===== src/rtl/saturate_pipe_if.sv =====
// Bundles the sample stream and statistics outputs of the saturation stage.
// The master modport belongs to whoever supplies samples and consumes the
// clamped results; the slave modport is the saturation stage itself.
interface saturate_pipe_if #(
  parameter int IN_W  = 16,
  parameter int OUT_W = 10,
  parameter int CNT_W = 8
);
  logic             in_vld;
  logic [IN_W-1:0]  in_data;
  logic             clr_stat;
  logic             out_vld;
  logic [OUT_W-1:0] out_data;
  logic             sat_hi;
  logic             sat_lo;
  logic             sat_sticky;
  logic [CNT_W-1:0] sat_cnt;
  logic             windup;

  modport master (
    output in_vld, in_data, clr_stat,
    input  out_vld, out_data, sat_hi, sat_lo, sat_sticky, sat_cnt, windup
  );

  modport slave (
    input  in_vld, in_data, clr_stat,
    output out_vld, out_data, sat_hi, sat_lo, sat_sticky, sat_cnt, windup
  );
endinterface


===== src/rtl/saturate_pipe.sv =====
// Registered saturation stage: clamps a wide error term to OUT_W bits with one
// cycle of latency, and tracks saturation statistics plus a windup detector
// that tells the PID integrator when to freeze.
module saturate_pipe #(
  parameter int IN_W      = 16,
  parameter int OUT_W     = 10,
  parameter int SIGNED    = 1,
  parameter int CNT_W     = 8,
  parameter int WINDUP_TH = 4
) (
  input  logic            clk,
  input  logic            rst,
  saturate_pipe_if.slave  bus
);

  typedef enum logic [1:0] {
    NORM = 2'd0,
    RUN  = 2'd1,
    WIND = 2'd2
  } wind_state_t;

  localparam logic [7:0]       TH_8    = 8'(WINDUP_TH);
  localparam logic [CNT_W-1:0] CNT_MAX = {CNT_W{1'b1}};

  // Clamp result for the sample currently on the input
  logic [OUT_W-1:0] clamp_data;
  logic             clamp_hi;
  logic             clamp_lo;
  logic             clamp_sat;

  // Output and statistics registers
  logic             out_vld_reg;
  logic [OUT_W-1:0] out_data_reg;
  logic             sat_hi_reg;
  logic             sat_lo_reg;
  logic             sat_sticky_reg;
  logic [CNT_W-1:0] sat_cnt_reg;

  // Windup tracker; dir is 1 for high-side saturation, 0 for low-side
  wind_state_t state_reg, state_next;
  logic [7:0]  run_reg, run_next;
  logic        dir_reg, dir_next;

  // Clamp the incoming sample; signed mode requires the bits above the kept
  // sign bit to be a pure sign extension, unsigned mode requires them all zero
  always_comb begin
    clamp_data = bus.in_data[OUT_W-1:0];
    clamp_hi   = 1'b0;
    clamp_lo   = 1'b0;
    if (SIGNED != 0) begin
      if (!(&bus.in_data[IN_W-1:OUT_W-1]) && (|bus.in_data[IN_W-1:OUT_W-1])) begin
        if (bus.in_data[IN_W-1]) begin
          clamp_data = {1'b1, {(OUT_W-1){1'b0}}};
          clamp_lo   = 1'b1;
        end else begin
          clamp_data = {1'b0, {(OUT_W-1){1'b1}}};
          clamp_hi   = 1'b1;
        end
      end
    end else if (|bus.in_data[IN_W-1:OUT_W]) begin
      clamp_data = {OUT_W{1'b1}};
      clamp_hi   = 1'b1;
    end
  end

  assign clamp_sat = clamp_hi | clamp_lo;

  // Output stage: capture valid samples, hold data and flags across gaps
  always_ff @(posedge clk) begin
    if (rst) begin
      out_vld_reg  <= 1'b0;
      out_data_reg <= '0;
      sat_hi_reg   <= 1'b0;
      sat_lo_reg   <= 1'b0;
    end else begin
      out_vld_reg <= bus.in_vld;
      if (bus.in_vld) begin
        out_data_reg <= clamp_data;
        sat_hi_reg   <= clamp_hi;
        sat_lo_reg   <= clamp_lo;
      end
    end
  end

  // Sticky flag and saturating event counter; a clear wins over a
  // same-cycle sample, which is then not counted
  always_ff @(posedge clk) begin
    if (rst || bus.clr_stat) begin
      sat_sticky_reg <= 1'b0;
      sat_cnt_reg    <= '0;
    end else if (bus.in_vld && clamp_sat) begin
      sat_sticky_reg <= 1'b1;
      if (sat_cnt_reg != CNT_MAX) begin
        sat_cnt_reg <= sat_cnt_reg + 1'b1;
      end
    end
  end

  // Windup tracker state register
  always_ff @(posedge clk) begin
    if (rst) begin
      state_reg <= NORM;
      run_reg   <= '0;
      dir_reg   <= 1'b0;
    end else begin
      state_reg <= state_next;
      run_reg   <= run_next;
      dir_reg   <= dir_next;
    end
  end

  // Windup tracker next state: counts consecutive same-direction saturations;
  // idle cycles (in_vld=0) leave the run untouched
  always_comb begin
    state_next = state_reg;
    run_next   = run_reg;
    dir_next   = dir_reg;
    if (bus.clr_stat) begin
      state_next = NORM;
      run_next   = '0;
    end else if (bus.in_vld) begin
      unique case (state_reg)
        NORM: begin
          if (clamp_sat) begin
            run_next   = 8'd1;
            dir_next   = clamp_hi;
            state_next = (WINDUP_TH == 1) ? WIND : RUN;
          end
        end
        RUN: begin
          if (!clamp_sat) begin
            state_next = NORM;
            run_next   = '0;
          end else if (clamp_hi == dir_reg) begin
            run_next = run_reg + 8'd1;
            if ((run_reg + 8'd1) >= TH_8) begin
              state_next = WIND;
            end
          end else begin
            run_next = 8'd1;
            dir_next = clamp_hi;
          end
        end
        WIND: begin
          if (!clamp_sat) begin
            state_next = NORM;
            run_next   = '0;
          end else if (clamp_hi != dir_reg) begin
            run_next   = 8'd1;
            dir_next   = clamp_hi;
            state_next = RUN;
          end
        end
        default: begin
          state_next = NORM;
          run_next   = '0;
        end
      endcase
    end
  end

  assign bus.out_vld    = out_vld_reg;
  assign bus.out_data   = out_data_reg;
  assign bus.sat_hi     = sat_hi_reg;
  assign bus.sat_lo     = sat_lo_reg;
  assign bus.sat_sticky = sat_sticky_reg;
  assign bus.sat_cnt    = sat_cnt_reg;
  assign bus.windup     = (state_reg == WIND);

endmodule


===== src/flat_wrapper.sv =====
// flat-port wrapper written by rule: the top's interface ports become plain ports
module saturate_pipe_flat 
#(
  parameter int IN_W      = 16,
  parameter int OUT_W     = 10,
  parameter int SIGNED    = 1,
  parameter int CNT_W     = 8,
  parameter int WINDUP_TH = 4
)
  (clk, rst, bus_in_vld, bus_in_data, bus_clr_stat, bus_out_vld, bus_out_data, bus_sat_hi, bus_sat_lo, bus_sat_sticky, bus_sat_cnt, bus_windup);
  saturate_pipe_if #(.IN_W(IN_W), .OUT_W(OUT_W), .CNT_W(CNT_W)) bus_i ();
  input  logic clk;
  input  logic rst;
  input wire logic [$bits(bus_i.in_vld)-1:0] bus_in_vld;
  input wire logic [$bits(bus_i.in_data)-1:0] bus_in_data;
  input wire logic [$bits(bus_i.clr_stat)-1:0] bus_clr_stat;
  output wire logic [$bits(bus_i.out_vld)-1:0] bus_out_vld;
  output wire logic [$bits(bus_i.out_data)-1:0] bus_out_data;
  output wire logic [$bits(bus_i.sat_hi)-1:0] bus_sat_hi;
  output wire logic [$bits(bus_i.sat_lo)-1:0] bus_sat_lo;
  output wire logic [$bits(bus_i.sat_sticky)-1:0] bus_sat_sticky;
  output wire logic [$bits(bus_i.sat_cnt)-1:0] bus_sat_cnt;
  output wire logic [$bits(bus_i.windup)-1:0] bus_windup;
  assign bus_i.in_vld = bus_in_vld;
  assign bus_i.in_data = bus_in_data;
  assign bus_i.clr_stat = bus_clr_stat;
  assign bus_out_vld = bus_i.out_vld;
  assign bus_out_data = bus_i.out_data;
  assign bus_sat_hi = bus_i.sat_hi;
  assign bus_sat_lo = bus_i.sat_lo;
  assign bus_sat_sticky = bus_i.sat_sticky;
  assign bus_sat_cnt = bus_i.sat_cnt;
  assign bus_windup = bus_i.windup;
  saturate_pipe #(.IN_W(IN_W), .OUT_W(OUT_W), .SIGNED(SIGNED), .CNT_W(CNT_W), .WINDUP_TH(WINDUP_TH)) u_core (.clk(clk), .rst(rst), .bus(bus_i));
endmodule

===== config.mk =====
export PLATFORM = ihp-sg13g2
export DESIGN_NAME = saturate_pipe_flat
export DESIGN_NICKNAME = d
export VERILOG_FILES = /design/src/rtl/saturate_pipe_if.sv /design/src/rtl/saturate_pipe.sv /design/src/flat_wrapper.sv
export SDC_FILE = /design/constraint.sdc
export NUM_CORES = 1
export LEC_CHECK = 0
export BUFFER_PORTS_ARGS = -buffer_cell sg13g2_buf_2
export CORE_MARGIN = 22
export CORE_UTILIZATION = 45
export CTS_BUF_LIST = sg13g2_buf_8
export DETAILED_ROUTE_END_ITERATION = 10
export GPL_TIMING_DRIVEN = 0
export PLACE_DENSITY = 0.69
export SKIP_CTS_REPAIR_TIMING = 1
export SYNTH_ARGS = -nofsm -noshare
export SYNTH_HDL_FRONTEND = slang
export SYNTH_SLANG_ARGS = --single-unit

===== constraint.sdc =====
create_clock -name clk -period 2.4 [get_ports clk]
set_input_delay 0.24 -clock clk [delete_from_list [all_inputs] [get_ports clk]]
set_output_delay 0.24 -clock clk [all_outputs]
set_load 0.02 [all_outputs]

===== ihp-sg13g2_excerpts/config.mk =====
# Some lines of ihp-sg13g2/config.mk
# A value set with ?= is a default, which the design's own settings replace.
export DONT_USE_CELLS += \
sg13g2_lgcp_1 \
sg13g2_sighold \
sg13g2_slgcp_1 \
sg13g2_dfrbp_2
export IO_PLACER_V ?= Metal2
export IO_PLACER_H ?= Metal3
export CORE_MARGIN ?= 17.5
export PLACE_DENSITY ?= 0.65
export MIN_ROUTING_LAYER    ?= Metal2
export MAX_ROUTING_LAYER    ?= Metal5

===== ihp-sg13g2_excerpts/tech.lef =====
# Some lines of ihp-sg13g2/lef/sg13g2_tech.lef
LAYER Metal2
  TYPE ROUTING ;
  DIRECTION VERTICAL ;
  PITCH 0.48 ;
  WIDTH 0.20 ;
END Metal2
LAYER Metal3
  TYPE ROUTING ;
  DIRECTION HORIZONTAL ;
  PITCH 0.42 ;
  WIDTH 0.20 ;
END Metal3
LAYER Metal4
  TYPE ROUTING ;
  DIRECTION VERTICAL ;
  PITCH 0.48 ;
  WIDTH 0.20 ;
END Metal4
LAYER Metal5
  TYPE ROUTING ;
  DIRECTION HORIZONTAL ;
  PITCH 0.42 ;
  WIDTH 0.20 ;
END Metal5
# Some lines of ihp-sg13g2/lef/sg13g2_stdcell.lef
SITE CoreSite
  CLASS CORE ;
  SIZE 0.48 BY 3.78 ;
END CoreSite

===== ihp-sg13g2_excerpts/setRC.tcl =====
# Some lines of ihp-sg13g2/setRC.tcl
# Resistance in kohm and capacitance in pF, per um of wire. Final timing uses extracted values instead.
set_layer_rc -layer Metal2 -resistance 2.53519E-03 -capacitance 1.69121E-04
set_layer_rc -layer Metal3 -resistance 1.54329E-03 -capacitance 1.82832E-04
set_layer_rc -layer Metal4 -resistance 6.31424E-04 -capacitance 1.66454E-04
set_layer_rc -layer Metal5 -resistance 6.84051E-04 -capacitance 8.57431E-05
set_wire_rc -signal -resistance 2.07259E-03 -capacitance 1.73072E-04
set_wire_rc -clock -resistance 2.48603E-03 -capacitance 1.44812E-04

===== ihp-sg13g2_excerpts/cells.lib =====
/* Excerpt of the cell library that the flow read, with its values unchanged. Cells: for some kinds
   of gate, the type with the most instances after synthesis of the first run. It also covers part
   of the worst setup path after synthesis of the first run. Some of that path's arcs have their
   delay table, in full. Where several tables fit an arc's edges, the slowest sets its delay; tables
   that set no delay on this path are left out. Everything else is left out. */
/* ihp-sg13g2/lib/sg13g2_stdcell_typ_1p20V_25C.lib */
library (sg13g2_stdcell_typ_1p20V_25C) {
  delay_model : table_lookup;
  capacitive_load_unit (1,pf);
  leakage_power_unit : "1pW";
  time_unit : "1ns";
  voltage_unit : "1V";
  input_threshold_pct_fall : 50;
  input_threshold_pct_rise : 50;
  nom_temperature : 25;
  nom_voltage : 1.2;
  output_threshold_pct_fall : 50;
  output_threshold_pct_rise : 50;
  slew_lower_threshold_pct_fall : 20;
  slew_lower_threshold_pct_rise : 20;
  slew_upper_threshold_pct_fall : 80;
  slew_upper_threshold_pct_rise : 80;
  operating_conditions (sg13g2_stdcell_typ_1p20V_25C) {
    process : 1;
    temperature : 25;
    voltage : 1.2;
  }
  lu_table_template (TIMING_DELAY_7x7ds1) {
    variable_1 : input_net_transition;
    variable_2 : total_output_net_capacitance;
  }
  cell (sg13g2_a21o_1) {
    area : 12.7008;
    pin (X) {
      direction : "output";
      function : "((A1*A2)+B1)";
      max_capacitance : 0.3;
      timing () {
        related_pin : "B1";
        timing_sense : positive_unate;
        timing_type : combinational;
        when : "(A1 * !A2)";
        cell_rise (TIMING_DELAY_7x7ds1) {
          index_1 ("0.0186, 0.0966, 0.174, 0.3294, 0.6408, 1.263, 2.5074");
          index_2 ("0.001, 0.0234, 0.039, 0.0648, 0.108, 0.18, 0.3");
          values ( \
            "0.0528939, 0.119182, 0.162454, 0.234033, 0.353477, 0.552233, 0.883901", \
            "0.0869486, 0.154797, 0.198204, 0.269648, 0.389098, 0.588219, 0.919637", \
            "0.1082, 0.178382, 0.221807, 0.293328, 0.412742, 0.611809, 0.94361", \
            "0.137853, 0.21279, 0.256154, 0.327663, 0.447181, 0.64617, 0.977618", \
            "0.178423, 0.263195, 0.306937, 0.377996, 0.497731, 0.696729, 1.02797", \
            "0.22932, 0.331993, 0.376173, 0.446838, 0.56613, 0.765371, 1.09687", \
            "0.294517, 0.42102, 0.470715, 0.5439, 0.663556, 0.86313, 1.19448" \
          );
        }
      }
    }
    pin (A1) {
      direction : "input";
      capacitance : 0.00271758;
    }
    pin (A2) {
      direction : "input";
      capacitance : 0.00280734;
    }
    pin (B1) {
      direction : "input";
      capacitance : 0.00263163;
    }
  }
  cell (sg13g2_a21oi_1) {
    area : 9.072;
    cell_leakage_power : 114.477;
    pin (Y) {
      direction : "output";
      function : "!((A1*A2)+B1)";
      max_capacitance : 0.3;
    }
    pin (A1) {
      direction : "input";
      capacitance : 0.00301392;
    }
    pin (A2) {
      direction : "input";
      capacitance : 0.00304949;
    }
    pin (B1) {
      direction : "input";
      capacitance : 0.00287829;
    }
  }
  cell (sg13g2_dfrbpq_1) {
    area : 48.9888;
    cell_leakage_power : 510.516;
    pin (Q) {
      direction : "output";
      function : "IQ";
      max_capacitance : 0.3;
    }
    pin (CLK) {
      direction : "input";
      capacitance : 0.00276968;
    }
    pin (D) {
      direction : "input";
      capacitance : 0.00141962;
    }
    pin (RESET_B) {
      direction : "input";
      capacitance : 0.00508666;
    }
    ff (IQ,IQN) {
      clear : "RESET_B'";
      clocked_on : "CLK";
      next_state : "D";
    }
  }
  cell (sg13g2_nand2b_1) {
    area : 9.072;
    cell_leakage_power : 128.618;
    pin (Y) {
      direction : "output";
      function : "!(!A_N*B)";
      max_capacitance : 0.3;
    }
    pin (A_N) {
      direction : "input";
      capacitance : 0.00224218;
    }
    pin (B) {
      direction : "input";
      capacitance : 0.00302537;
    }
  }
  cell (sg13g2_nor2_1) {
    area : 7.2576;
    cell_leakage_power : 82.9235;
    pin (Y) {
      direction : "output";
      function : "!(A+B)";
      max_capacitance : 0.3;
    }
    pin (A) {
      direction : "input";
      capacitance : 0.00304068;
    }
    pin (B) {
      direction : "input";
      capacitance : 0.00291906;
    }
  }
  cell (sg13g2_nor3_1) {
    area : 9.072;
    pin (Y) {
      direction : "output";
      function : "!(A+B+C)";
      max_capacitance : 0.3;
      timing () {
        related_pin : "B";
        timing_sense : negative_unate;
        timing_type : combinational;
        cell_rise (TIMING_DELAY_7x7ds1) {
          index_1 ("0.0186, 0.0966, 0.174, 0.3294, 0.6408, 1.263, 2.5074");
          index_2 ("0.001, 0.0234, 0.039, 0.0648, 0.108, 0.18, 0.3");
          values ( \
            "0.0713288, 0.270165, 0.406929, 0.632144, 1.00944, 1.63824, 2.68612", \
            "0.0964829, 0.298894, 0.436026, 0.66196, 1.03993, 1.66866, 2.71678", \
            "0.112423, 0.325133, 0.462346, 0.688677, 1.06671, 1.69619, 2.74478", \
            "0.133441, 0.375226, 0.51581, 0.743072, 1.12124, 1.75103, 2.80035", \
            "0.161297, 0.45986, 0.614888, 0.851935, 1.23404, 1.86441, 2.91316", \
            "0.203621, 0.587076, 0.772111, 1.03961, 1.44614, 2.08793, 3.13766", \
            "0.268895, 0.768212, 1.00489, 1.33168, 1.80298, 2.50073, 3.58586" \
          );
        }
      }
    }
    pin (A) {
      direction : "input";
      capacitance : 0.00301098;
    }
    pin (B) {
      direction : "input";
      capacitance : 0.00302226;
    }
    pin (C) {
      direction : "input";
      capacitance : 0.00289876;
    }
  }
}

-- Word-level counts from Yosys, hierarchy flattened
Index checks and enable logic that the tools add are counted.
- $add $sub $neg: 2
- order comparisons: 1
- equality and inequality tests: 13
- muxes and demuxes: 25
- bitwise gates (word level): 2
- reduce and logical (&&, ||, !) cells: 13
- operators by type and width (operator ; number):
    two-way mux 8 bit ; 5
    one-hot mux 8 bit (3 select lines) ; 1
    two-way mux 10 bit ; 2
    adder 8 x 1 -> 8 bit (second input constant) ; 2
    two-way mux 2 bit ; 6
    two-way mux 1 bit ; 9
    inequality test 3 bit (second input constant) ; 3
    >= comparator 8 x 3 -> 1 bit (second input constant) ; 1
    inequality test 2 x 1 -> 1 bit (second input constant) ; 4
    inequality test 8 bit (second input constant) ; 1
    AND reduction 8 bit ; 1
    AND reduction 7 bit ; 1
    OR reduction 7 bit ; 1
    one-hot mux 2 bit (3 select lines) ; 1
    AND reduction 5 bit ; 1
    one-hot mux 1 bit (3 select lines) ; 1
    AND reduction 3 bit ; 1
    nonzero test 3 bit ; 1
    equality test 2 x 1 -> 1 bit (second input constant) ; 1
    equality test 2 bit (second input constant) ; 1
    logical AND 1 bit ; 2
    zero test 2 bit ; 1
    inequality test 2 bit (second input constant) ; 1
    AND reduction 2 bit ; 1
    7 further kinds ; 7
- flip-flop bits (word level): 33
- bits of input ports: 20
- output and inout port bits: 23

-- Logic depth before layout (Yosys ltp)
Gate-level depths: netlist of the first run.
- word-level depth: 8
- mapped depth: 8

-- Least setup slack after synthesis of the first run
Ideal clock, no wire load.
- kind: input port to flip-flop
- from: input port bus_in_data[12]
- to: register u_core.run_reg[5]
- library setup time: 0.117 ns
- data arrival time: 1.202 ns
- data required time: 2.283 ns
- setup slack: 1.082 ns
- stages on the path: 6
- buffers on the path: 0
- cell sequence: nor4_2 -> a21oi_2 -> xnor2_1 -> nand4_1 -> nor3_1 -> a21o_1
- cells in the longest elaborated chain, start to end: 8
- ends and longest elaborated chain (item ; RTL line ; source):
    start: declaration ; flat_wrapper.sv:15 ; input wire logic [$bits(bus_i.in_data)-1:0] bus_in_data;
    AND reduction 7 bit ; saturate_pipe.sv:51 ; if (!(&bus.in_data[IN_W-1:OUT_W-1]) && (|bus.in_data[IN_W-1:OUT_W-1])) begin
    zero test 1 bit ; saturate_pipe.sv:51 ;
    logical AND 1 bit * ; saturate_pipe.sv:51 ;
    two-way mux 1 bit ; saturate_pipe.sv:51 ;
    equality test 1 bit ; saturate_pipe.sv:134 ; end else if (clamp_hi == dir_reg) begin
    two-way mux 8 bit ; saturate_pipe.sv:134 ;
    two-way mux 8 bit ; saturate_pipe.sv:131 ; if (!clamp_sat) begin
    one-hot mux 8 bit (3 select lines) ; saturate_pipe.sv:122 ; unique case (state_reg)
    end signal: assignment ; saturate_pipe.sv:107 ; run_reg <= run_next;
    end: declaration ; saturate_pipe.sv:41 ; logic [7:0] run_reg, run_next;
Every way passes the cells marked *; elsewhere a longest branch is shown, timed or not.
A chain may end at the register's enable or synchronous reset.

-- Final worst setup path of the first run
- from: input port bus_in_data[12]
- to: register u_core.run_reg[3]
Same word-level chain as after synthesis.

-- The excerpt's cells in the synthesized netlist of the first run
- instances and area (cell type ; number ; area (µm²)):
    dfrbpq_1 ; 33 ; 1616.6
    nor2_1 ; 22 ; 159.7
    a21oi_1 ; 21 ; 190.5
    nor3_1 ; 17 ; 154.2
    a21o_1 ; 13 ; 165.1
    nand2b_1 ; 12 ; 108.9
    other types (27) ; 74 ; 805.5
    total ; 192 ; 3200.5

-- Worst setup path after synthesis of the first run, arc by arc
Ideal clock, no wire load.
- kind: input port to flip-flop
- input arrival: 0.2400 ns
- arc by arc (cell type ; arc ; transitions ; input slew (ns) ; output load (pF) ; cell delay (ns) ; arrival at the output (ns)):
    nor4_2 ; A -> Y ; fall -> rise ; 0.0000 ; 0.0119 ; 0.1703 ; 0.4103
    a21oi_2 ; A1 -> Y ; rise -> fall ; 0.1595 ; 0.0131 ; 0.1113 ; 0.5216
    xnor2_1 ; B -> Y ; fall -> rise ; 0.0795 ; 0.0203 ; 0.1890 ; 0.7106
    nand4_1 ; C -> Y ; rise -> fall ; 0.1973 ; 0.0171 ; 0.2658 ; 0.9763
    nor3_1 ; B -> Y ; fall -> rise ; 0.2275 ; 0.0027 ; 0.1365 ; 1.1128
    a21o_1 ; B1 -> X ; rise -> rise ; 0.0985 ; 0.0014 ; 0.0887 ; 1.2015
- data arrival time: 1.2015 ns
- data required time: 2.2833 ns
- setup slack: 1.0818 ns

==> results of run 1 <==
[logic make-up (layout without fill, tap and decap cells)]
logic type,Yosys count,after routing
AND/OR/NAND/NOR,94,94
AO/OA/AOI/OAI,42,42
flip-flops,33,33
buffers and inverters,13,79
XOR/XNOR,7,7
multiplexers,2,2
other,1,33
[report_power, final]
| group | total [W] | switching (W) | internal (W) |
|---|---|---|---|
| clock | 0.000444 | 0.000161 | 0.000283 |
| sequential | 0.000772 | 0.00000671 | 0.000765 |
| combinational | 0.0000872 | 0.0000498 | 0.0000374 |
[worst min path at each step]
stage | to | startpoint | slack, ns | cells after the start
2_1_floorplan | u_core.bus.out_data[1]$_SDFFE_PP0P_ | rst | 0.30 | 1
4_1_cts | u_core.bus.out_data[2]$_SDFFE_PP0P_ | rst | 0.25 | 2
3_5_place_dp | u_core.bus.sat_sticky$_SDFFE_PP0P_ | u_core.bus.sat_sticky$_SDFFE_PP0P_ | 0.28 | 2
3_3_place_gp | u_core.bus.sat_sticky$_SDFFE_PP0P_ | u_core.bus.sat_sticky$_SDFFE_PP0P_ | 0.28 | 2
6_report | u_core.bus.out_data[1]$_SDFFE_PP0P_ | rst | 0.26 | 2
5_1_grt | u_core.bus.out_data[1]$_SDFFE_PP0P_ | rst | 0.26 | 2
[synthesized netlist by cell type (all sizes together) (3+ instances only)]
| master | number | share of area (%) |
|---|---|---|
| a21o | 13 | 5.2 |
| a21oi | 22 | 6.4 |
| and2 | 3 | 0.85 |
| and3 | 4 | 1.6 |
| and4 | 4 | 1.9 |
| buf | 9 | 3.3 |
| dfrbpq | 33 | 51 |
| inv | 4 | 0.68 |
| nand2 | 12 | 2.7 |
| nand2b | 13 | 3.9 |
| nand3 | 6 | 1.7 |
| nand4 | 3 | 1.0 |
| nor2 | 22 | 5.0 |
| nor2b | 6 | 1.7 |
| nor3 | 17 | 4.8 |
| o21ai | 3 | 0.85 |
| xor2 | 5 | 2.3 |
[layout by cell type, fill, tap and decap left out, drive strengths merged]
cell type / n
a21o: 13
a21oi: 22
a221oi: 2
a22oi: 2
and2: 3
and3: 4
and4: 4
buf: 68
dfrbpq: 33
inv: 11
mux2: 2
nand2: 12
nand2b: 13
nand3: 6
nand3b: 1
nand4: 3
nor2: 22
nor2b: 6
nor3: 17
nor4: 2
o21ai: 3
or2: 1
tiehi: 33
xnor2: 2
xor2: 5
[per-stage QoR]
stage,utilization (%),setup slack [ns]
detailed placement,55.4,0.749
finish,59.0,0.892
global placement,54.5,0.764
CTS,59.0,0.912
global route,59.0,0.763
floorplan,-,1.08
[cell type report]
cell class | instances | area, sq um
fillers | 391 | 2860
flip-flops and latches | 33 | 1620
multi-input cells | 145 | 1450
repair buffers | 50 | 437
tie cells | 33 | 240
clock buffers | 9 | 212
plain buffers | 9 | 107
clock inverters | 7 | 38.1
inverters | 4 | 21.8
[metal layers]
metal | vias to the layer above | track usage (%) | share of wire, %
Metal1 | 855 | - | -
Metal4 | 0 | 0 | 1.3
Metal3 | 12 | 7.79 | 42
Metal2 | 650 | 14.3 | 57
Metal5 | - | 0 | 0
==> PnR_summary.wiki, run 1 <==
{| class="wikitable"
! Metric !! Value
|-
| Run status || complete, no violations
|-
| Share of synthesized cell area in and, or, nand and nor gates || 26.9%
|-
| Chip height || approximately 130 um
|-
| Power consumption || around 0.0013 W
|-
| Initial core utilization || 45.8%
|-
| Peak supply drop || 3.05 mV
|-
| Num Clock Sinks || 33
|-
| Distinct cells, synth || 33
|-
| FF-to-FF path depth || 6
|-
| Worst setup path category || primary input to flip-flop
|-
| Achievable clock frequency || 663 MHz
|-
| Count of H-tree levels built during CTS || 3
|-
| Seq/Total Area, Yosys || between 50% and 60%
|-
| Predominant post-synthesis flop cell || sg13g2_dfrbpq_1
|-
| Terminus of the critical flop-to-flop path || u_core.run_reg[3]$_SDFFE_PP0P_
|-
| Number of DRC violations after detailed routing || 0
|-
| Site Rows || 22
|-
| Remaining Overflow, GRT || 0
|-
| Worst-path maximum fanout || 7
|-
| Termination of the worst setup path || u_core.run_reg[3]$_SDFFE_PP0P_
|-
| Setup-failing EPs final || 0
|-
| Worst clock skew on the final layout || ~0.0021 ns
|-
| Post-synthesis cell count || ~190
|-
| Total iterations of the first detailed-routing run || 4
|-
| Number of tap cells inserted || 0
|-
| Crit share post-route || 62.8%
|-
| Power density over cell area || roughly 320 nW/um^2
|-
| Largest family of logic cells by synthesized area || simple AND/OR/NAND/NOR gates
|-
| Crit path required time || 2.45 ns
|-
| Final setup TNS || 0 ns
|-
| Max Cap Violations || 0
|-
| Per-cell via count in the routed design || 5.23
|-
| Syn avg cell area || between 15 and 20 sq um
|-
| Compound-cell area share of the yosys netlist || approximately 14%
|-
| HPWL after detailed placement || between 4000 and 5000 um
|-
| Family with the most delay on the worst path || simple AND/OR/NAND/NOR gates
|-
| Area added between synthesis and finish || 28.7%
|-
| Routed length on Metal3 || 2480 um
|-
| TritonCTS clock tree || built
|-
| Weighted congestion reported at the end of routability-driven placement || 0.474
|-
| Hold crit path type || primary input to flip-flop
|-
| Total via count after detailed routing || 1517
|-
| DP Cell Count || between 200 and 300
|-
| Leak Pwr || ~200 nW
|-
| Post-Route Hold Slack || 0.257 ns
|-
| Post-route minimum period || roughly 1.5 ns
|-
| Unrepaired setup endpoints after global routing || no
|-
| Share of cell area taken by muxes after synthesis || ~1.2%
|-
| Final count of hold timing violations || 0
|-
| Number of clock buffers inserted by TritonCTS || 9
|-
| Post-placement cell area || roughly 3900 sq um
|-
| I/O Pins || 43
|-
| Pins over their fanout limit || 0
|-
| Post-route antenna net violation count || 0
|-
| Post-Syn Area || approximately 3200 sq um
|-
| Synthesized-area fraction occupied by xor and xnor cells || roughly 3.2%
|-
| Overall Global Routing Usage || 5.30%
|-
| Root buffer cell || sg13g2_buf_8
|-
| Sort of element at the end of the critical path || flip-flop
|-
| WP depth || 7
|-
| Number of synthesized register bits || 33
|-
| Global-route wire length before repair || between 9000 and 10000 um
|-
| Max Transition Viols Final || 0
|-
| Via count of the first global-routing pass || between 1.5k and 2k
|-
| Initial antenna violation count || 0
|-
| Routed length on Metal4 || ~78 um
|-
| Total buffers and inverters traversed by the critical path || 1
|-
| Worst endpoint data arrival time || between 1.5 and 2 ns
|-
| WL/cell || between 20 and 25 um
|-
| Metal2 wire length || roughly 3400 um
|-
| Number of buffers inserted by port buffering || just over 40
|-
| Warning count from the yosys run || 1
|-
| Maximum count of clock buffers along a single path || 2
|-
| Start of the worst register-to-register path || u_core.state_reg[1]$_SDFFE_PP0P_
|-
| Total detailed-routing wirelength || between 5000 and 6000 um
|-
| Clock input transition at the sequential cells of the worst setup and hold paths || about 0.03 ns
|-
| Floorplan die width || 128 um
|-
| Setup slack of the most critical reg-to-reg path || roughly 1.1 ns
|-
| Final cell count without fillers || 290
|-
| Startpoint kind of the worst setup timing path || primary input
|-
| Cell-by-cell trace of the critical path || buf_2, nor4_2, a21oi_2, xnor2_1, nand4_1, nor3_1, a21o_1
|-
| Die Outline Area || about 16000 sq um
|-
| Critical-path top delay cell || sg13g2_nand4_1
|-
| Area inside the core boundary || between 6000 and 7000 sq um
|-
| Relative slew margins || 86.7%
|-
| Clock latency on the worst-skew pair || 0.17 ns
|-
| Post-layout net count || 305
|-
| Slew at the pin closest to its max-slew limit || around 0.33 ns
|-
| Fraction of layout instances using a drive strength above 1 || about 21%
|-
| Number of diodes added for antenna fixing || 0
|-
| Flip-flop count of the largest register, all copies and words added || 10
|-
| Drt initial violations || 52
|-
| Post-route cell area || approximately 4000 sq um
|-
| Launching instance or port of the critical path || bus_in_data[12]
|-
| Largest net degree at the start of global routing || 9
|-
| Slowest Stage Delay on Critical Path || about 0.38 ns
|}
(Power assumes the default switching activity.)
==> run 2: changes to the inputs <==
Clock period 2.4 ns to 1.4 ns, I/O delays scaled along.
==> run 2 against run 1 <==
Effect of this change: worst setup slack worse by 0.78 ns; utilization is 0.21 points higher; via count is 0.40% lower; highest routed layer unchanged; final area is 0.35% higher; critical path type unchanged.
==> PnR_summary.wiki, run 2 (synthesis results as in run 1) <==
{| class="wikitable"
! Metric !! Value
|-
| Run status || complete, no violations
|-
| Dominant cell type by count on the critical path || sg13g2_a21o_1
|-
| Weighted congestion reported at the end of routability-driven placement || 0.474 (unchanged)
|-
| Crit path required time || 1.45 ns (-1.00 ns)
|-
| Via count of the first global-routing pass || 1551 (unchanged)
|-
| Clock network fraction of total power || 34.1% (about the same)
|-
| Root buffer cell || sg13g2_buf_8
|-
| Clock input transition at the sequential cells of the worst setup and hold paths || 0.03 ns (about the same)
|-
| Relative slew margins || 88.8% (+2.1 points)
|-
| Sort of element at the end of the critical path || flip-flop
|-
| Internal portion of total power || 0.00186 W (+71%)
|-
| Max Cap Violations || 0 (unchanged)
|-
| Commonest non-fill, non-tap cell in the layout || sg13g2_buf_2
|-
| Launching instance or port of the critical path || bus_in_data[12]
|-
| Drt initial violations || 50 (-3.8%)
|-
| Flip-flop count of the largest register, all copies and words added || 10 (unchanged)
|-
| WP depth || 10 (+3)
|-
| Worst endpoint data arrival time || 1.34 ns (-0.22 ns)
|-
| Number of clock buffers inserted by TritonCTS || 9 (unchanged)
|-
| Leak Pwr || 196 nW (-0.45%)
|-
| Pins over their fanout limit || 0 (unchanged)
|-
| Crit share post-route || 91.7%
|-
| Final cell count without fillers || 291 (+0.34%)
|-
| Family with the most delay on the worst path || compound AO/OA/AOI/OAI gates
|-
| Post-route cell area || 4140 sq um (+0.35%)
|-
| Slowest Stage Delay on Critical Path || 0.21 ns (-0.17 ns)
|-
| Fraction of layout instances using a drive strength above 1 || 21.0% (+0.27 points)
|-
| Remaining Overflow, GRT || 0 (unchanged)
|-
| Worst setup path category || primary input to flip-flop
|-
| Overall Global Routing Usage || 5.30% (unchanged)
|-
| Start of the worst register-to-register path || u_core.state_reg[1]$_SDFFE_PP0P_
|-
| TritonCTS clock tree || built
|-
| Number of diodes added for antenna fixing || 0 (unchanged)
|-
| Setup slack of the most critical reg-to-reg path || 0.18 ns (-0.88 ns)
|-
| Number of DRC violations after detailed routing || 0 (unchanged)
|-
| Total via count after detailed routing || 1511 (-0.40%)
|-
| Startpoint kind of the worst setup timing path || primary input
|-
| Per-cell via count in the routed design || 5.19 (-0.74%)
|-
| Largest net degree at the start of global routing || 9 (unchanged)
|-
| Cell-by-cell trace of the critical path || buf_2, nor4_2, a22oi_1, buf_8, buf_1, o21ai_1, a21o_1, buf_4, a21o_1, a21o_1
|-
| Post-route minimum period || between 1 and 1.5 ns
|-
| Min-delay src || rst
|-
| DP Cell Count || 274 (unchanged)
|-
| Power density over cell area || 540 nW/um^2 (+71%)
|-
| Area inside the core boundary || 6990 sq um (unchanged)
|-
| Setup-failing EPs final || 0 (unchanged)
|-
| Post-Route Hold Slack || 0.157 ns (-0.100 ns)
|-
| Switch share || 16.7% (about the same)
|-
| Slew at the pin closest to its max-slew limit || 0.281 ns (-0.0516 ns)
|-
| FF-to-FF path depth || 8 (+2)
|-
| HPWL after detailed placement || 4610 um (unchanged)
|-
| Post-route antenna net violation count || 0 (unchanged)
|-
| Global-route wire length before repair || 9380 um (unchanged)
|-
| Die Outline Area || 16500 sq um (unchanged)
|-
| Chip height || 128 um (unchanged)
|-
| Achievable clock frequency || between 700 and 800 MHz
|-
| Switching Power || 0.000372 W (+71%)
|-
| Terminus of the critical flop-to-flop path || u_core.run_reg[7]$_SDFFE_PP0P_
|-
| Most used cells in the layout excluding fill and tap cells || sg13g2_buf_2, sg13g2_dfrbpq_1, sg13g2_tiehi
|-
| Filler cell count in the final layout || 392 (+0.26%)
|-
| Initial antenna violation count || 0 (unchanged)
|-
| Post-placement cell area || 3870 sq um (unchanged)
|-
| Total buffers and inverters traversed by the critical path || 4 (+3)
|-
| Floorplan die width || 128 um (unchanged)
|-
| Worst-path maximum fanout || 8 (+1)
|-
| Total detailed-routing wirelength || 5980 um (+0.84%)
|-
| Combinational power share || 6.7% (about the same)
|-
| Max Transition Viols Final || 0 (unchanged)
|-
| Maximum count of clock buffers along a single path || 2 (unchanged)
|-
| I/O Pins || 43 (unchanged)
|-
| Peak supply drop || 5.24 mV (+71%)
|-
| Termination of the worst setup path || u_core.run_reg[7]$_SDFFE_PP0P_
|-
| Number of tap cells inserted || 0 (unchanged)
|-
| Site Rows || 22 (unchanged)
|-
| Unrepaired setup endpoints after global routing || no
|-
| Area added between synthesis and finish || 29.2%
|-
| Final count of hold timing violations || 0 (unchanged)
|-
| Power consumption || 0.00223 W (+71%)
|-
| Critical-path top delay cell || sg13g2_nor4_2
|-
| Number of buffers inserted by port buffering || 41 (unchanged)
|-
| Post-layout net count || 306 (+0.33%)
|-
| Hold crit path type || primary input to flip-flop
|-
| WL/cell || 20.6 um (+0.50%)
|-
| Register share of total power || 59.2% (about the same)
|-
| Num Clock Sinks || 33 (unchanged)
|-
| Total iterations of the first detailed-routing run || 4 (unchanged)
|-
| Clock latency on the worst-skew pair || 0.17 ns (about the same)
|-
| Initial core utilization || 45.8% (unchanged)
|-
| Worst clock skew on the final layout || 0.00195 ns (-0.000115 ns)
|-
| Count of H-tree levels built during CTS || 3 (unchanged)
|}
-- run 2: worst min-delay path by stage --
| stage | to | slack [ns] | cells after the start |
|---|---|---|---|
| 2_1_floorplan | u_core.bus.out_data[1]$_SDFFE_PP0P_ | 0.20 | 1 |
| 3_3_place_gp | u_core.bus.sat_sticky$_SDFFE_PP0P_ | 0.28 | 2 |
| 3_5_place_dp | u_core.bus.sat_sticky$_SDFFE_PP0P_ | 0.28 | 2 |
| 4_1_cts | u_core.bus.out_data[2]$_SDFFE_PP0P_ | 0.15 | 2 |
| 5_1_grt | u_core.bus.out_data[1]$_SDFFE_PP0P_ | 0.16 | 2 |
| 6_report | u_core.bus.out_data[1]$_SDFFE_PP0P_ | 0.16 | 2 |
-- run 2: per-stage QoR --
stage / util, % / worst slack (ns) / TNS [ns]
after floorplan: - / 0.182 / 0
after global placement: 54.5 / -0.136 / -0.697
after detailed placement: 55.4 / -0.151 / -0.831
after CTS: 59.0 / 0.0123 / 0
after global routing: 59.2 / 0.0114 / 0
final: 59.2 / 0.117 / 0
-- run 2: power by group through the flow --
stage                     registers, W  logic (W)  clock network, W
final                          0.00132   0.000150          0.000761
after global placement         0.00133   0.000143                 0
after detailed placement       0.00133   0.000149                 0
after CTS                      0.00132   0.000150          0.000784
after floorplan                0.00135  0.0000729                 0
after global routing           0.00132   0.000169          0.000822
-- run 2: metal layers --
layer / GRT usage (%) / up-vias / routed length [um]
Metal3: 7.79 / 6 / 2470
Metal4: 0 / 0 / 28
Metal5: 0 / - / 0
Metal1: - / 860 / -
Metal2: 14.3 / 645 / 3480
-- run 2: layout make-up --
| cell class | instances | area [sq um] | share of cell area (%) |
|---|---|---|---|
| sequential | 33 | 1620 | 39.1 |
| multi-input combinational | 145 | 1450 | 35.0 |
| timing repair buffer | 51 | 452 | 10.9 |
| tie | 33 | 240 | 5.79 |
| clock buffer | 9 | 212 | 5.13 |
| buffer | 9 | 107 | 2.59 |
| clock inverter | 7 | 38.1 | 0.921 |
| inverter | 4 | 21.8 | 0.527 |
==> run 3: changes to the inputs <==
Settings changed: GPL_ROUTABILITY_DRIVEN set to 0, SETUP_SLACK_MARGIN set to 0.4.
==> run 3 against run 2 <==
Effect of this change: sequential cell count did not move; utilization rose by 4.7 points; maximum frequency rose by 9.8%; worst hold slack improved by 0.00073 ns; clock skew barely moved; die area did not move; final area rose by 7.9%; register-to-register slack improved by 0.05 ns; sequential power barely moved; power rose by 1.3%; via count rose by 5.6%.
==> PnR_summary.wiki, run 3 (synthesis results as in run 1) <==
{| class="wikitable"
! Metric !! Value
|-
| Post-route antenna net violation count || 0 (unchanged)
|-
| Run status || complete, no violations
|-
| Worst endpoint data arrival time || 1.22 ns (-0.12 ns)
|-
| Number of buffers inserted by port buffering || 41 (unchanged)
|-
| Metal3 layer usage reported by global route || 9.02% (+1.2 points)
|-
| Global-route wire length before repair || 9330 um (-0.53%)
|-
| Clock latency on the worst-skew pair || 0.17 ns (about the same)
|-
| Most used cells in the layout excluding fill and tap cells || sg13g2_buf_2, sg13g2_tiehi, sg13g2_dfrbpq_1
|-
| Total detailed-routing wirelength || 6340 um (+6.0%)
|-
| Initial core utilization || 45.8% (unchanged)
|-
| Slowest Stage Delay on Critical Path || 0.28 ns (+0.07 ns)
|-
| Final setup TNS || 0 ns (unchanged)
|-
| Slew at the pin closest to its max-slew limit || 0.231 ns (-0.0496 ns)
|-
| Filler cell count in the final layout || 371 (-5.4%)
|-
| Core occupancy in the finished layout || 63.9% (+4.7 points)
|-
| Top Usage Layer GRT || Metal2
|-
| Total via count after detailed routing || 1596 (+5.6%)
|-
| Number of diodes added for antenna fixing || 0 (unchanged)
|-
| Sort of element at the end of the critical path || flip-flop
|-
| Overall Global Routing Usage || 5.30% (unchanged)
|-
| Power density over cell area || 507 nW/um^2 (-6.1%)
|-
| Drt initial violations || 60 (+20%)
|-
| Post-route minimum period || 1.17 ns (-0.115 ns)
|-
| Clock input transition at the sequential cells of the worst setup and hold paths || 0.03 ns (about the same)
|-
| Number of clock buffers inserted by TritonCTS || 9 (unchanged)
|-
| Count of H-tree levels built during CTS || 3 (unchanged)
|-
| Flip-flop count of the largest register, all copies and words added || 10 (unchanged)
|-
| Final count of hold timing violations || 0 (unchanged)
|-
| Total iterations of the first detailed-routing run || 4 (unchanged)
|-
| Die Outline Area || 16500 sq um (unchanged)
|-
| Largest net degree at the start of global routing || 9 (unchanged)
|-
| Fraction of layout instances using a drive strength above 1 || 28.3% (+7.4 points)
|-
| Area added between synthesis and finish || 39.4%
|-
| Root buffer cell || sg13g2_buf_8
|-
| WL/cell || 20.7 um (+0.46%)
|-
| Setup-failing EPs final || 0 (unchanged)
|-
| Num Clock Sinks || 33 (unchanged)
|-
| Initial antenna violation count || 0 (unchanged)
|-
| Crit path required time || 1.45 ns (about the same)
|-
| Area inside the core boundary || 6990 sq um (unchanged)
|-
| Per-cell via count in the routed design || 5.20 (+0.12%)
|-
| Floorplan die width || 128 um (unchanged)
|-
| Cell-by-cell trace of the critical path || inv_1, nor3_1, and4_2, a21o_1, a21o_1
|-
| Final critical-path setup slack || 0.231 ns (+0.115 ns)
|-
| Remaining Overflow, GRT || 0 (unchanged)
|-
| GR Util Metal2 || 12.6% (-1.6 points)
|-
| Worst clock skew on the final layout || 0.00244 ns (+0.000494 ns)
|-
| Unrepaired setup endpoints after global routing || yes
|-
| Commonest non-fill, non-tap cell in the layout || sg13g2_buf_2
|-
| Max Transition Viols Final || 0 (unchanged)
|-
| Worst-path maximum fanout || 8 (unchanged)
|-
| TritonCTS clock tree || built
|-
| Pins over their fanout limit || 0 (unchanged)
|-
| Worst setup path category || flip-flop to flip-flop
|-
| Startpoint kind of the worst setup timing path || flip-flop
|-
| Number of DRC violations after detailed routing || 0 (unchanged)
|-
| Maximum count of clock buffers along a single path || 2 (unchanged)
|-
| GR Layer Usage Metal4 || 0% (unchanged)
|-
| Setup slack at placement || -0.173 ns (-0.0223 ns)
|-
| Chip height || 128 um (unchanged)
|-
| Peak supply drop || 3.26 mV (-38%)
|-
| Leak Pwr || 183 nW (-6.7%)
|-
| Site Rows || 22 (unchanged)
|-
| Post-layout net count || 322 (+5.2%)
|-
| Crit share post-route || 83.5% (-8.2 points)
|-
| Max Cap Violations || 0 (unchanged)
|-
| Number of tap cells inserted || 0 (unchanged)
|-
| Critical-path top delay cell || sg13g2_dfrbpq_1
|-
| Achievable clock frequency || 856 MHz (+9.8%)
|-
| I/O Pins || 43 (unchanged)
|-
| Dominant cell type by count on the critical path || sg13g2_a21o_1
|-
| Relative slew margins || 90.8% (+2.0 points)
|-
| Hold crit path type || primary input to flip-flop
|-
| Via count of the first global-routing pass || 1533 (-1.2%)
|-
| HPWL after detailed placement || 4620 um (+0.17%)
|}
==> run 3: report_power, final <==
part           internal [W]  switching, W
Combinational     0.0000819     0.0000919
Sequential          0.00131     0.0000125
Clock              0.000486      0.000277
==> run 3: cell type report <==
type                    count  area (sq um)  share of cell area, %
plain buffers               9           131                   2.93
clock buffers               9           212                   4.76
clock inverters             7          38.1                  0.854
inverters                   4          21.8                  0.488
multi-input cells         145          1510                   33.8
flip-flops and latches     33          1630                   36.5
tie cells                  33           240                   5.37
repair buffers             67           680                   15.3
==> run 3: metal layers <==
metal	up-vias	routed length [um]
Metal1	891	-
Metal2	686	3320
Metal3	19	2890
Metal4	0	128
Metal5	-	0
==> run 3: critical path, delay by kind of cell (launching register included) <==
family | cells | cell delay (ns)
simple gates | 2 | 0.48
buf+inv | 1 | 0.08
flops | 1 | 0.28
compound gates | 2 | 0.21
==> run 3: metrics by stage <==
| step | hold slack, ns | total power (W) | instances | cell area [sq um] |
|---|---|---|---|---|
| after floorplan | 0.199 | 0.00143 | 224 | 3480 |
| after global placement | 0.280 | 0.00148 | 265 | 3850 |
| after detailed placement | 0.284 | 0.00149 | 274 | 3920 |
| after CTS | 0.155 | 0.00226 | 290 | 4170 |
| after global routing | 0.154 | 0.00233 | 307 | 4460 |
| final | 0.157 | 0.00226 | 307 | 4460 |
==> run 3: path summary, 6_finish.rpt <==
check                                      from                                  end  slack [ns]  depth (start not counted)
max            u_core.state_reg[0]$_SDFFE_PP0P_       u_core.run_reg[7]$_SDFFE_PP0P_        0.23                          5
min reg2reg  u_core.bus.sat_sticky$_SDFFE_PP0P_   u_core.bus.sat_sticky$_SDFFE_PP0P_        0.29                          2
min                                         rst  u_core.bus.out_data[1]$_SDFFE_PP0P_        0.16                          2
max reg2reg    u_core.state_reg[0]$_SDFFE_PP0P_       u_core.run_reg[7]$_SDFFE_PP0P_        0.23                          5
